===== config.mk =====
export PLATFORM = asap7
export DESIGN_NAME = fetch_unit
export DESIGN_NICKNAME = d
export VERILOG_FILES = /design/src/rtl/fetch_unit.sv
export SDC_FILE = /design/constraint.sdc
export NUM_CORES = 1
export LEC_CHECK = 0
export BUFFER_PORTS_ARGS = -buffer_cell BUFx4_ASAP7_75t_R
export CORE_MARGIN = 1
export CORE_UTILIZATION = 54
export CORNER = WC
export CTS_BUF_LIST = BUFx16f_ASAP7_75t_R
export DETAILED_ROUTE_END_ITERATION = 8
export GPL_TIMING_DRIVEN = 0
export PLACE_DENSITY = 0.88
export SYNTH_ARGS = -nofsm -noshare
export SYNTH_HDL_FRONTEND = slang
export SYNTH_SLANG_ARGS = --single-unit

===== constraint.sdc =====
# times in ps, capacitances in fF
create_clock -name clk -period 1021 [get_ports clk]
set_clock_uncertainty 5 [all_clocks]
set_input_delay 153.15 -clock clk [delete_from_list [all_inputs] [get_ports clk]]
set_output_delay 153.15 -clock clk [all_outputs]
set_load 2 [all_outputs]

===== src/rtl/fetch_unit.sv =====
// ============================================================================
// Module   : fetch_unit
// Purpose  : PC register and req/resp instruction-fetch sequencer feeding decode.
// Revision : 1.0 - initial release
// ============================================================================
`default_nettype none

module fetch_unit #(
  parameter logic [63:0] RESET_PC = 64'h8000_0000,
  parameter int          CNT_W    = 64
) (
  input  logic             clk,
  input  logic             rst_n,
  input  logic             i_fetch_en,
  input  logic [63:0]      i_next_pc,
  output logic [63:0]      o_current_pc,
  output logic             o_imem_req_valid,
  output logic [63:0]      o_imem_req_addr,
  input  logic             i_imem_req_ready,
  input  logic             i_imem_resp_valid,
  input  logic [31:0]      i_imem_resp_data,
  output logic             o_inst_valid,
  output logic [31:0]      o_inst,
  output logic [63:0]      o_inst_pc,
  input  logic             i_inst_ready,
  output logic             o_fetch_fault,
  output logic [CNT_W-1:0] o_retired_cnt
);

  typedef enum logic [1:0] {
    S_REQ   = 2'd0,
    S_WAIT  = 2'd1,
    S_HOLD  = 2'd2,
    S_FAULT = 2'd3
  } state_t;

  localparam logic [CNT_W-1:0] c_one = {{(CNT_W-1){1'b0}}, 1'b1};

  state_t           r_state;
  logic [63:0]      r_pc;
  logic [31:0]      r_inst;
  logic             r_fault;
  logic [CNT_W-1:0] r_cnt;
  logic             w_req_valid;

  // Request follows fetch_en directly so a deasserted enable withdraws it in the same cycle.
  assign w_req_valid = rst_n && (r_state == S_REQ) && i_fetch_en;

  always_ff @(posedge clk or negedge rst_n) begin
    if (!rst_n) begin
      r_state <= S_REQ;
      r_pc    <= RESET_PC;
      r_inst  <= 32'h0;
      r_fault <= 1'b0;
      r_cnt   <= '0;
    end else begin
      case (r_state)
        S_REQ: begin
          if (w_req_valid && i_imem_req_ready) begin
            r_state <= S_WAIT;
          end
        end
        S_WAIT: begin
          if (i_imem_resp_valid) begin
            r_inst  <= i_imem_resp_data;
            r_state <= S_HOLD;
          end
        end
        S_HOLD: begin
          if (i_inst_ready) begin
            r_pc  <= i_next_pc;
            r_cnt <= r_cnt + c_one;
            if (i_next_pc[1:0] == 2'b00) begin
              r_state <= S_REQ;
            end else begin
              r_state <= S_FAULT;
              r_fault <= 1'b1;
            end
          end
        end
        default: begin
          r_state <= S_FAULT;
        end
      endcase
    end
  end

  assign o_current_pc     = r_pc;
  assign o_imem_req_valid = w_req_valid;
  assign o_imem_req_addr  = r_pc;
  assign o_inst_valid     = (r_state == S_HOLD);
  assign o_inst           = r_inst;
  assign o_inst_pc        = r_pc;
  assign o_fetch_fault    = r_fault;
  assign o_retired_cnt    = r_cnt;

endmodule

`default_nettype wire


* Word-level counts from Yosys, hierarchy flattened *
Index checks and enable logic that the tools add are counted.

operators by class
  reductions and logical operators = 9
  equality and inequality tests = 5
  muxes and demuxes = 5
  $add $sub $neg = 1
  bitwise logic cells = 1

operator list
  operator                                                                number
  64-bit by 1-bit adder with 64-bit output (second input constant)        1
  2-bit 2-to-1 mux                                                        4
  2-bit one-hot mux with 3 select lines                                   1
  3-bit AND reduction                                                     2
  2-bit logical NOT                                                       2
  2-bit by 1-bit != test with 1-bit output (second input constant)        2
  2-bit AND reduction                                                     2
  1-bit logical AND                                                       3
  2-bit by 1-bit equality test with 1-bit output (second input constant)  1
  2-bit equality test (second input constant)                             1
  2-bit != test (second input constant)                                   1
  1-bit inverter                                                          1

word-level totals
  bits of input ports = 102
  register bits = 163

* Logic depth before layout (Yosys ltp) *
Gate-level depths: netlist (run 1).

  depth in word-level cells = 6
  gate-level depth with buffers = 8

* Worst setup path after synthesis (run 1) *
OpenSTA, ideal clock, no wires.

  path kind = reg2reg
  start point = register r_cnt[4] (netlist: o_retired_cnt[4])
  end point = register r_cnt[43] (netlist: o_retired_cnt[43])
  library setup time = 38.3 ps
  data arrival time = 500.1 ps
  path buffers = 2
  path slack = 477.5 ps
  required time = 977.7 ps
  stages on the path, launching flop included = 8
  cells stage by stage = DFFASRHQNx1 -> OR5x1 -> OR4x1 -> BUFx6f -> OR5x1 -> BUFx3 -> OR5x1 -> XNOR2x1

between the ends
  longest elaborated chain between the ends = 1

RTL lines
  item                                      RTL line  source
  start: declaration                        43        logic [CNT_W-1:0] r_cnt;
  start signal: assignment                  72        r_cnt <= r_cnt + c_one;
  64-bit by 1-bit adder with 64-bit output  72

Every way passes these cells.
A chain may end at the register's enable or synchronous reset.

* Worst setup path in the final report (run 1) *
  start point = register r_cnt[4] (netlist: o_retired_cnt[4])
  end point = register r_cnt[45] (netlist: o_retired_cnt[45])

The elaborated chain is that of the path after synthesis.

==> results_dict.tcl, run 1 <==
set metrics [dict create \
    timing.critical_path.arrival_ps 629 \
    ys_ff_latch 163 \
    final.fill_count 1052 \
    whs_ps 74.4 \
    drt_wirelength_mm 3.40 \
    seqPwrFrac 0.285 \
    ios 393 \
    via_per_inst 6.40 \
    reg2reg_to "o_retired_cnt[45]" \
    synthesis.area_per_instance_um2 0.137 \
    floorplan.die_area_um2 292 \
    max_slew.worst_pin.slew_ps 141 \
    detail_route.drc_violations 0 \
    worst-path-max-fanout 10 \
    fp.dieW_um 17.1 \
    synth-main-ff-cell "DFFASRHQNx1_ASAP7_75t_R" \
    clk_transition_reported_paths_ps 17 \
    syn-instance-count 895 \
    crit-reg2reg-launch "o_retired_cnt[4]" \
    timing.final.hold_violations 0 \
    internal-power_uw 541 \
    clock_tree.root_cell "BUFx16f_ASAP7_75t_R" \
    drive_gt1_frac 0.486 \
    placed_area_um2 174 \
    r2r_setup_slack_ps 434 \
    post-place-ws_ps 443 \
    finalWeightedCongestion 0.572 \
    clock_power_share 0.189 \
    ys_types 22 \
    timing.critical_path.required_ps 1063 \
    layout.cell_area.non_filler_um2 180 \
    max_freq_mhz 1700 \
    syn2layout_area_growth_pct 46.9 \
    synth.cell_area_um2 123 \
    drv_cap 0 \
    tritoncts "built" \
    cts_made_buffers 17 \
    ant_diodes 0 \
    type_of_the_worst_setup_path "flip-flop to flip-flop" \
    ctsResizeCount 0 \
    setup.worst_path.end "o_retired_cnt[45]" \
    slew_viol_final 0 \
    setup.worst_path.start "o_retired_cnt[4]" \
    ir_drop_worst_vdd_v 0.00255 \
    combPwrFrac 0.527 \
    die_h_um 17.1 \
    unrepaired_setup_endpoints_after_global_routing "false" \
    groute.usage.overall 0.139 \
    initial_detailed_routing_violation_count 187 \
    postCtsSetupRepairBufs 0 \
    synthArstFlopShare 1.00 \
    report.power.total_uw 810 \
    detail_route.first_pass.iterations 2 \
    cts_sinks 163 \
    synth_most_common_cell "INVx1_ASAP7_75t_R" \
    floorplan.core_area_um2 223 \
    synth_area_leader_cell "DFFASRHQNx1_ASAP7_75t_R" \
    final.setup.worst_slack_ps 434 \
    avgRoutedWirePerCell_um 2.14 \
    grt_remaining_overflow 0 \
    port-buffer-count 392 \
    dp_hpwl_mm 2.77 \
    cts.path.max_buffers 2 \
    std_cell_rows 55 \
    relSlewSlack 0.560 \
    holdBufCountCts 0 \
    wire_length_of_the_first_global_routing_pass_mm 5.07 \
    worst_setup_path_start_kind "flip-flop" \
    switching_share 0.329 \
    synth-seq-area-share 0.504 \
    final_util 0.809 \
    finalSetupViolCount 0 \
    dr_total_vias 10200 \
    synth.area.top_cells "DFFASRHQNx1_ASAP7_75t_R, BUFx2_ASAP7_75t_R, XNOR2x2_ASAP7_75t_R, AO21x1_ASAP7_75t_R, INVx1_ASAP7_75t_R" \
    ys.warnings.count 1 \
    critPathCaptureType "flip-flop" \
    post-route-min-period_ps 587 \
    drt.antenna.violating_nets 0 \
    clock_latency_ps 83 \
    r2r_depth 6 \
    initial_core_util 0.550 \
    run_status "finished, final reports clean" \
    pin_count_of_the_biggest_net_entering_global_routing 58 \
    power-per-cell-area_nw_per_um2 4490 \
    switchingPower_uw 267 \
    synth_largest_type_area_fraction 0.504 \
    hold_crit_path_type "input port to asynchronous set/reset pin" \
    timing.final.crit_share 0.575 \
    final_cells 1591 \
    fin_nets 1572 \
    tns_ps 0 \
    dp.cells 1561 \
    h-tree-depth 4 \
    vias_in_the_first_global_route 9319 \
    p_leak_nw 2110 \
    synth.top_cells.by_count "INVx1_ASAP7_75t_R, DFFASRHQNx1_ASAP7_75t_R, BUFx2_ASAP7_75t_R" \
]
==> per-layer routing <==
metal | up-vias | routed length (um) | GRT usage
M1 | 3684 | - | -
M2 | 5302 | 973 | 0.294
M3 | 938 | 1670 | 0.289
M4 | 260 | 531 | 0.0553
M5 | 0 | 227 | 0.0469
M6 | 0 | 0 | 0
M7 | - | 0 | 0
==> worst max-delay path, cell delays in order, from the launching register on <==
cell	delay (ps)
DFFASRHQNx1_ASAP7_75t_R	120
OR5x1_ASAP7_75t_R	96
OR4x1_ASAP7_75t_R	75
BUFx6f_ASAP7_75t_R	40
OR4x1_ASAP7_75t_R	83
OR5x1_ASAP7_75t_R	84
XNOR2x2_ASAP7_75t_R	46
==> area by class of cell <==
class	instances	area [um2]	area share
Buffer	159	11.7	0.0648
Timing Repair Buffer	394	41.0	0.227
Tie cell	163	7.13	0.0395
Sequential cell	163	61.8	0.343
Inverter	164	7.17	0.0398
Clock buffer	17	5.45	0.0302
Multi-Input combinational cell	408	42.0	0.233
Clock inverter	13	0.904	0.00501
Tap cell	110	3.21	0.0178
==> power by group through the flow <==
stage | sequential [mW] | combinational, mW | clock [mW]
floorplan | 0.229 | 0.214 | 0
global placement | 0.231 | 0.421 | 0
detailed placement | 0.232 | 0.427 | 0
CTS | 0.230 | 0.429 | 0.154
global route | 0.233 | 0.443 | 0.158
finish | 0.230 | 0.426 | 0.153
==> worst min-delay path by stage <==
stage | from | to | slack, ps
after floorplan | o_fetch_fault | o_fetch_fault | 73
after global placement | o_fetch_fault | o_fetch_fault | 77
after detailed placement | o_fetch_fault | o_fetch_fault | 78
after CTS | rst_n | o_current_pc[35] | 76
after global routing | rst_n | o_current_pc[35] | 74
final | rst_n | o_current_pc[35] | 74
==> sequential cells by signal, summed over array words and instances (netlist names) <==
name and count:
o_fetch_fault 1, o_retired_cnt 64, o_inst 32, r_state 2
o_current_pc 64
==> placed cells by master (no fill, tap or decap) <==
cell and instances:
AND2x2_ASAP7_75t_R 67, AND3x1_ASAP7_75t_R 3, AND4x1_ASAP7_75t_R 2, AO21x1_ASAP7_75t_R 98
AOI211x1_ASAP7_75t_R 1, AOI21x1_ASAP7_75t_R 2, BUFx16f_ASAP7_75t_R 17, BUFx2_ASAP7_75t_R 157
BUFx24_ASAP7_75t_R 2, BUFx3_ASAP7_75t_R 1, BUFx4_ASAP7_75t_R 391, BUFx6f_ASAP7_75t_R 1
BUFx8_ASAP7_75t_R 1, DFFASRHQNx1_ASAP7_75t_R 163, INVx1_ASAP7_75t_R 165, INVx2_ASAP7_75t_R 5
INVx3_ASAP7_75t_R 3, INVx4_ASAP7_75t_R 4, NOR2x1_ASAP7_75t_R 43, OA21x2_ASAP7_75t_R 1
OAI21x1_ASAP7_75t_R 3, OR2x2_ASAP7_75t_R 11, OR3x1_ASAP7_75t_R 39, OR4x1_ASAP7_75t_R 48
OR4x2_ASAP7_75t_R 2, OR5x1_ASAP7_75t_R 27, TIEHIx1_ASAP7_75t_R 163, XNOR2x1_ASAP7_75t_R 4
XNOR2x2_ASAP7_75t_R 57
==> cells by family (layout without fill, tap and decap cells) <==
logic type      Yosys count  after routing  share of synthesized area
xor+xnor                 61             61                     0.0802
simple gates            242            242                      0.185
other cells               1            163                   0.000356
flops                   163            163                      0.504
compound gates          105            105                     0.0769
buf+inv                 323            747                      0.154
No activity file was read; power rests on OpenSTA's default activity.
==> run 2, diff against run 1 <==
--- a/config.mk
+++ b/config.mk
@@ -7,12 +7,12 @@
 export LEC_CHECK = 0
 export BUFFER_PORTS_ARGS = -buffer_cell BUFx4_ASAP7_75t_R
 export CORE_MARGIN = 1
-export CORE_UTILIZATION = 54
+export CORE_UTILIZATION = 50
 export CORNER = WC
 export CTS_BUF_LIST = BUFx16f_ASAP7_75t_R
 export DETAILED_ROUTE_END_ITERATION = 8
 export GPL_TIMING_DRIVEN = 0
-export PLACE_DENSITY = 0.88
+export PLACE_DENSITY = 0.82
 export SYNTH_ARGS = -nofsm -noshare
 export SYNTH_HDL_FRONTEND = slang
 export SYNTH_SLANG_ARGS = --single-unit
==> constraint.sdc (replaced) <==
# times in ps, capacitances in fF
create_clock -name clk -period 570 [get_ports clk]
set_clock_uncertainty 5 [all_clocks]
set_input_delay 85.5 -clock clk [delete_from_list [all_inputs] [get_ports clk]]
set_output_delay 85.5 -clock clk [all_outputs]
set_load 2 [all_outputs]
==> run 2 against run 1 <==
- worst setup slack worse by 430 ps
- critical path depth increased by 1
- maximum frequency increased by 3.9%
- largest cell class unchanged
==> results_dict.tcl, run 2 (same netlist as run 1, synthesis figures left out) <==
set metrics [dict create \
    detailroute.wirelength.m4_um 516 \
    h-tree-depth 4 \
    p_leak_nw 2130 \
    post-route-min-period_ps 565 \
    drt_wirelength_mm 3.50 \
    dr_total_vias 10300 \
    ir_drop_worst_vdd_v 0.00565 \
    final.setup.worst_slack_ps 4.51 \
    drv_cap 0 \
    floorplan.die_area_um2 312 \
    initial_core_util 0.511 \
    timing.critical_path.required_ps 613 \
    avgRoutedWirePerCell_um 2.18 \
    clk_transition_reported_paths_ps 19 \
    final_util 0.757 \
    timing.final.hold_violations 0 \
    worst_setup_path_start_kind "flip-flop" \
    timing.critical_path.arrival_ps 608 \
    via_per_inst 6.40 \
    drive_gt1_frac 0.492 \
    area_used_by_sequential_logic_in_the_layout_um2 61.8 \
    final.fill_count 1235 \
    max_slew.worst_pin.slew_ps 140 \
    cts_sinks 163 \
    pin_count_of_the_biggest_net_entering_global_routing 71 \
    slew_viol_final 0 \
    finalWeightedCongestion 0.576 \
    detail_route.drc_violations 0 \
    port-buffer-count 392 \
    timing.final.crit_share 0.992 \
    grt-busiest-layer "M2" \
    dp_hpwl_mm 2.81 \
    grt.m3_usage 0.271 \
    fin_nets 1582 \
    grt_remaining_overflow 0 \
    hold_crit_path_type "input port to asynchronous set/reset pin" \
    initial_detailed_routing_violation_count 207 \
    total_routed_wire_length_on_the_m2_layer_mm 1.05 \
    drt.antenna.violating_nets 0 \
    unrepaired_setup_endpoints_after_global_routing "false" \
    ant_diodes 0 \
    wire_length_of_the_first_global_routing_pass_mm 5.11 \
    tns_ps 0 \
    floorplan.core_area_um2 240 \
    worst-path-max-fanout 10 \
    placed_area_um2 174 \
    grt_use_m4 0.0577 \
    max_freq_mhz 1770 \
    clock_tree.root_cell "BUFx16f_ASAP7_75t_R" \
    syn2layout_area_growth_pct 48.2 \
    most_common_library_cell_in_the_layout_ignoring_fill_and_taps "BUFx4_ASAP7_75t_R" \
    relSlewSlack 0.563 \
    clock_latency_ps 84 \
    multi_input_logic_area_um2 42.0 \
    finalSetupViolCount 0 \
    fp.dieW_um 17.7 \
    wl_m3_mm 1.71 \
    run_status "finished, final reports clean" \
    ios 393 \
    type_of_the_worst_setup_path "flip-flop to flip-flop" \
    groute.usage.overall 0.132 \
    power-per-cell-area_nw_per_um2 8090 \
    mostFrequentLayoutCells "BUFx4_ASAP7_75t_R, BUFx2_ASAP7_75t_R, INVx1_ASAP7_75t_R" \
    vias_in_the_first_global_route 9319 \
    std_cell_rows 57 \
    die_h_um 17.7 \
    critPathCaptureType "flip-flop" \
    detail_route.first_pass.iterations 3 \
    gr-usage-m2 0.277 \
    tritoncts "built" \
    cts.path.max_buffers 2 \
    post-place-ws_ps -4.61 \
    layout.cell_area.non_filler_um2 182 \
    cts_made_buffers 17 \
]
run 2: cell count changes in the layout (fill, tap and decap cells not counted), sizes merged:
cell	previous run	this run
BUF	570	580
CKINVDC	0	1
INV	177	178
run 2: repair_timing:
action                                  4_1_cts  5_1_grt
pin swaps                                     0        2
resized for setup                             0        2
hold buffers                                  0        1
setup buffers                                 5        4
endpoints found under the hold margin         0        1
endpoints found under the setup margin        9       10
run 2: per-stage QoR:
| stage | power (mW) | std cells | hold WS (ps) |
|---|---|---|---|
| 6_report | 1.47 | 1607 | 22.7 |
| 3_3_place_gp | 1.17 | 1563 | 76.5 |
| 4_1_cts | 1.47 | 1602 | 3.87 |
| 5_1_grt | 1.51 | 1607 | 22.2 |
| 2_1_floorplan | 0.792 | 1057 | 37.7 |
| 3_5_place_dp | 1.18 | 1565 | 78.2 |
run 2: final timing paths:
path	from	end	slack (ps)	depth (start not counted)
min reg2reg	o_fetch_fault	o_fetch_fault	79	1
max	o_retired_cnt[1]	o_retired_cnt[54]	5	7
max reg2reg	o_retired_cnt[1]	o_retired_cnt[54]	5	7
max in group asynchronous	rst_n	o_current_pc[31]	372	3
min	rst_n	o_inst[13]	23	2
min in group clk	i_imem_resp_data[13]	o_inst[13]	39	2
run 2: final cells by class:
type                            instances  share of cell area
Timing Repair Buffer                  404               0.229
Clock buffer                           17              0.0300
Inverter                              164              0.0394
Tap cell                              114              0.0183
Sequential cell                       163               0.340
Buffer                                159              0.0642
Clock inverter                         15             0.00866
Multi-Input combinational cell        408               0.231
Tie cell                              163              0.0392
run 2: worst max-delay path, stage by stage (launching register included):
cell	delay, ps
DFFASRHQNx1_ASAP7_75t_R	111
OR5x1_ASAP7_75t_R	85
OR4x1_ASAP7_75t_R	75
BUFx6f_ASAP7_75t_R	41
OR2x2_ASAP7_75t_R	37
BUFx2_ASAP7_75t_R	47
OR5x1_ASAP7_75t_R	79
XNOR2x2_ASAP7_75t_R	47
run 2: report_power, final:
| group | leakage (nW) | internal, mW | total (mW) | switching, mW |
|---|---|---|---|---|
| Combinational | 1600 | 0.444 | 0.772 | 0.327 |
| Sequential | 388 | 0.365 | 0.407 | 0.0415 |
| Clock | 142 | 0.170 | 0.292 | 0.121 |
| Total | 2130 | 0.979 | 1.47 | 0.490 |
run 2: per-layer routing:
| metal | up-vias | share of wire |
|---|---|---|
| M1 | 3707 | - |
| M2 | 5422 | 0.30 |
| M3 | 913 | 0.49 |
| M4 | 250 | 0.15 |
| M5 | 0 | 0.065 |
| M6 | 0 | 0 |
| M7 | - | 0 |
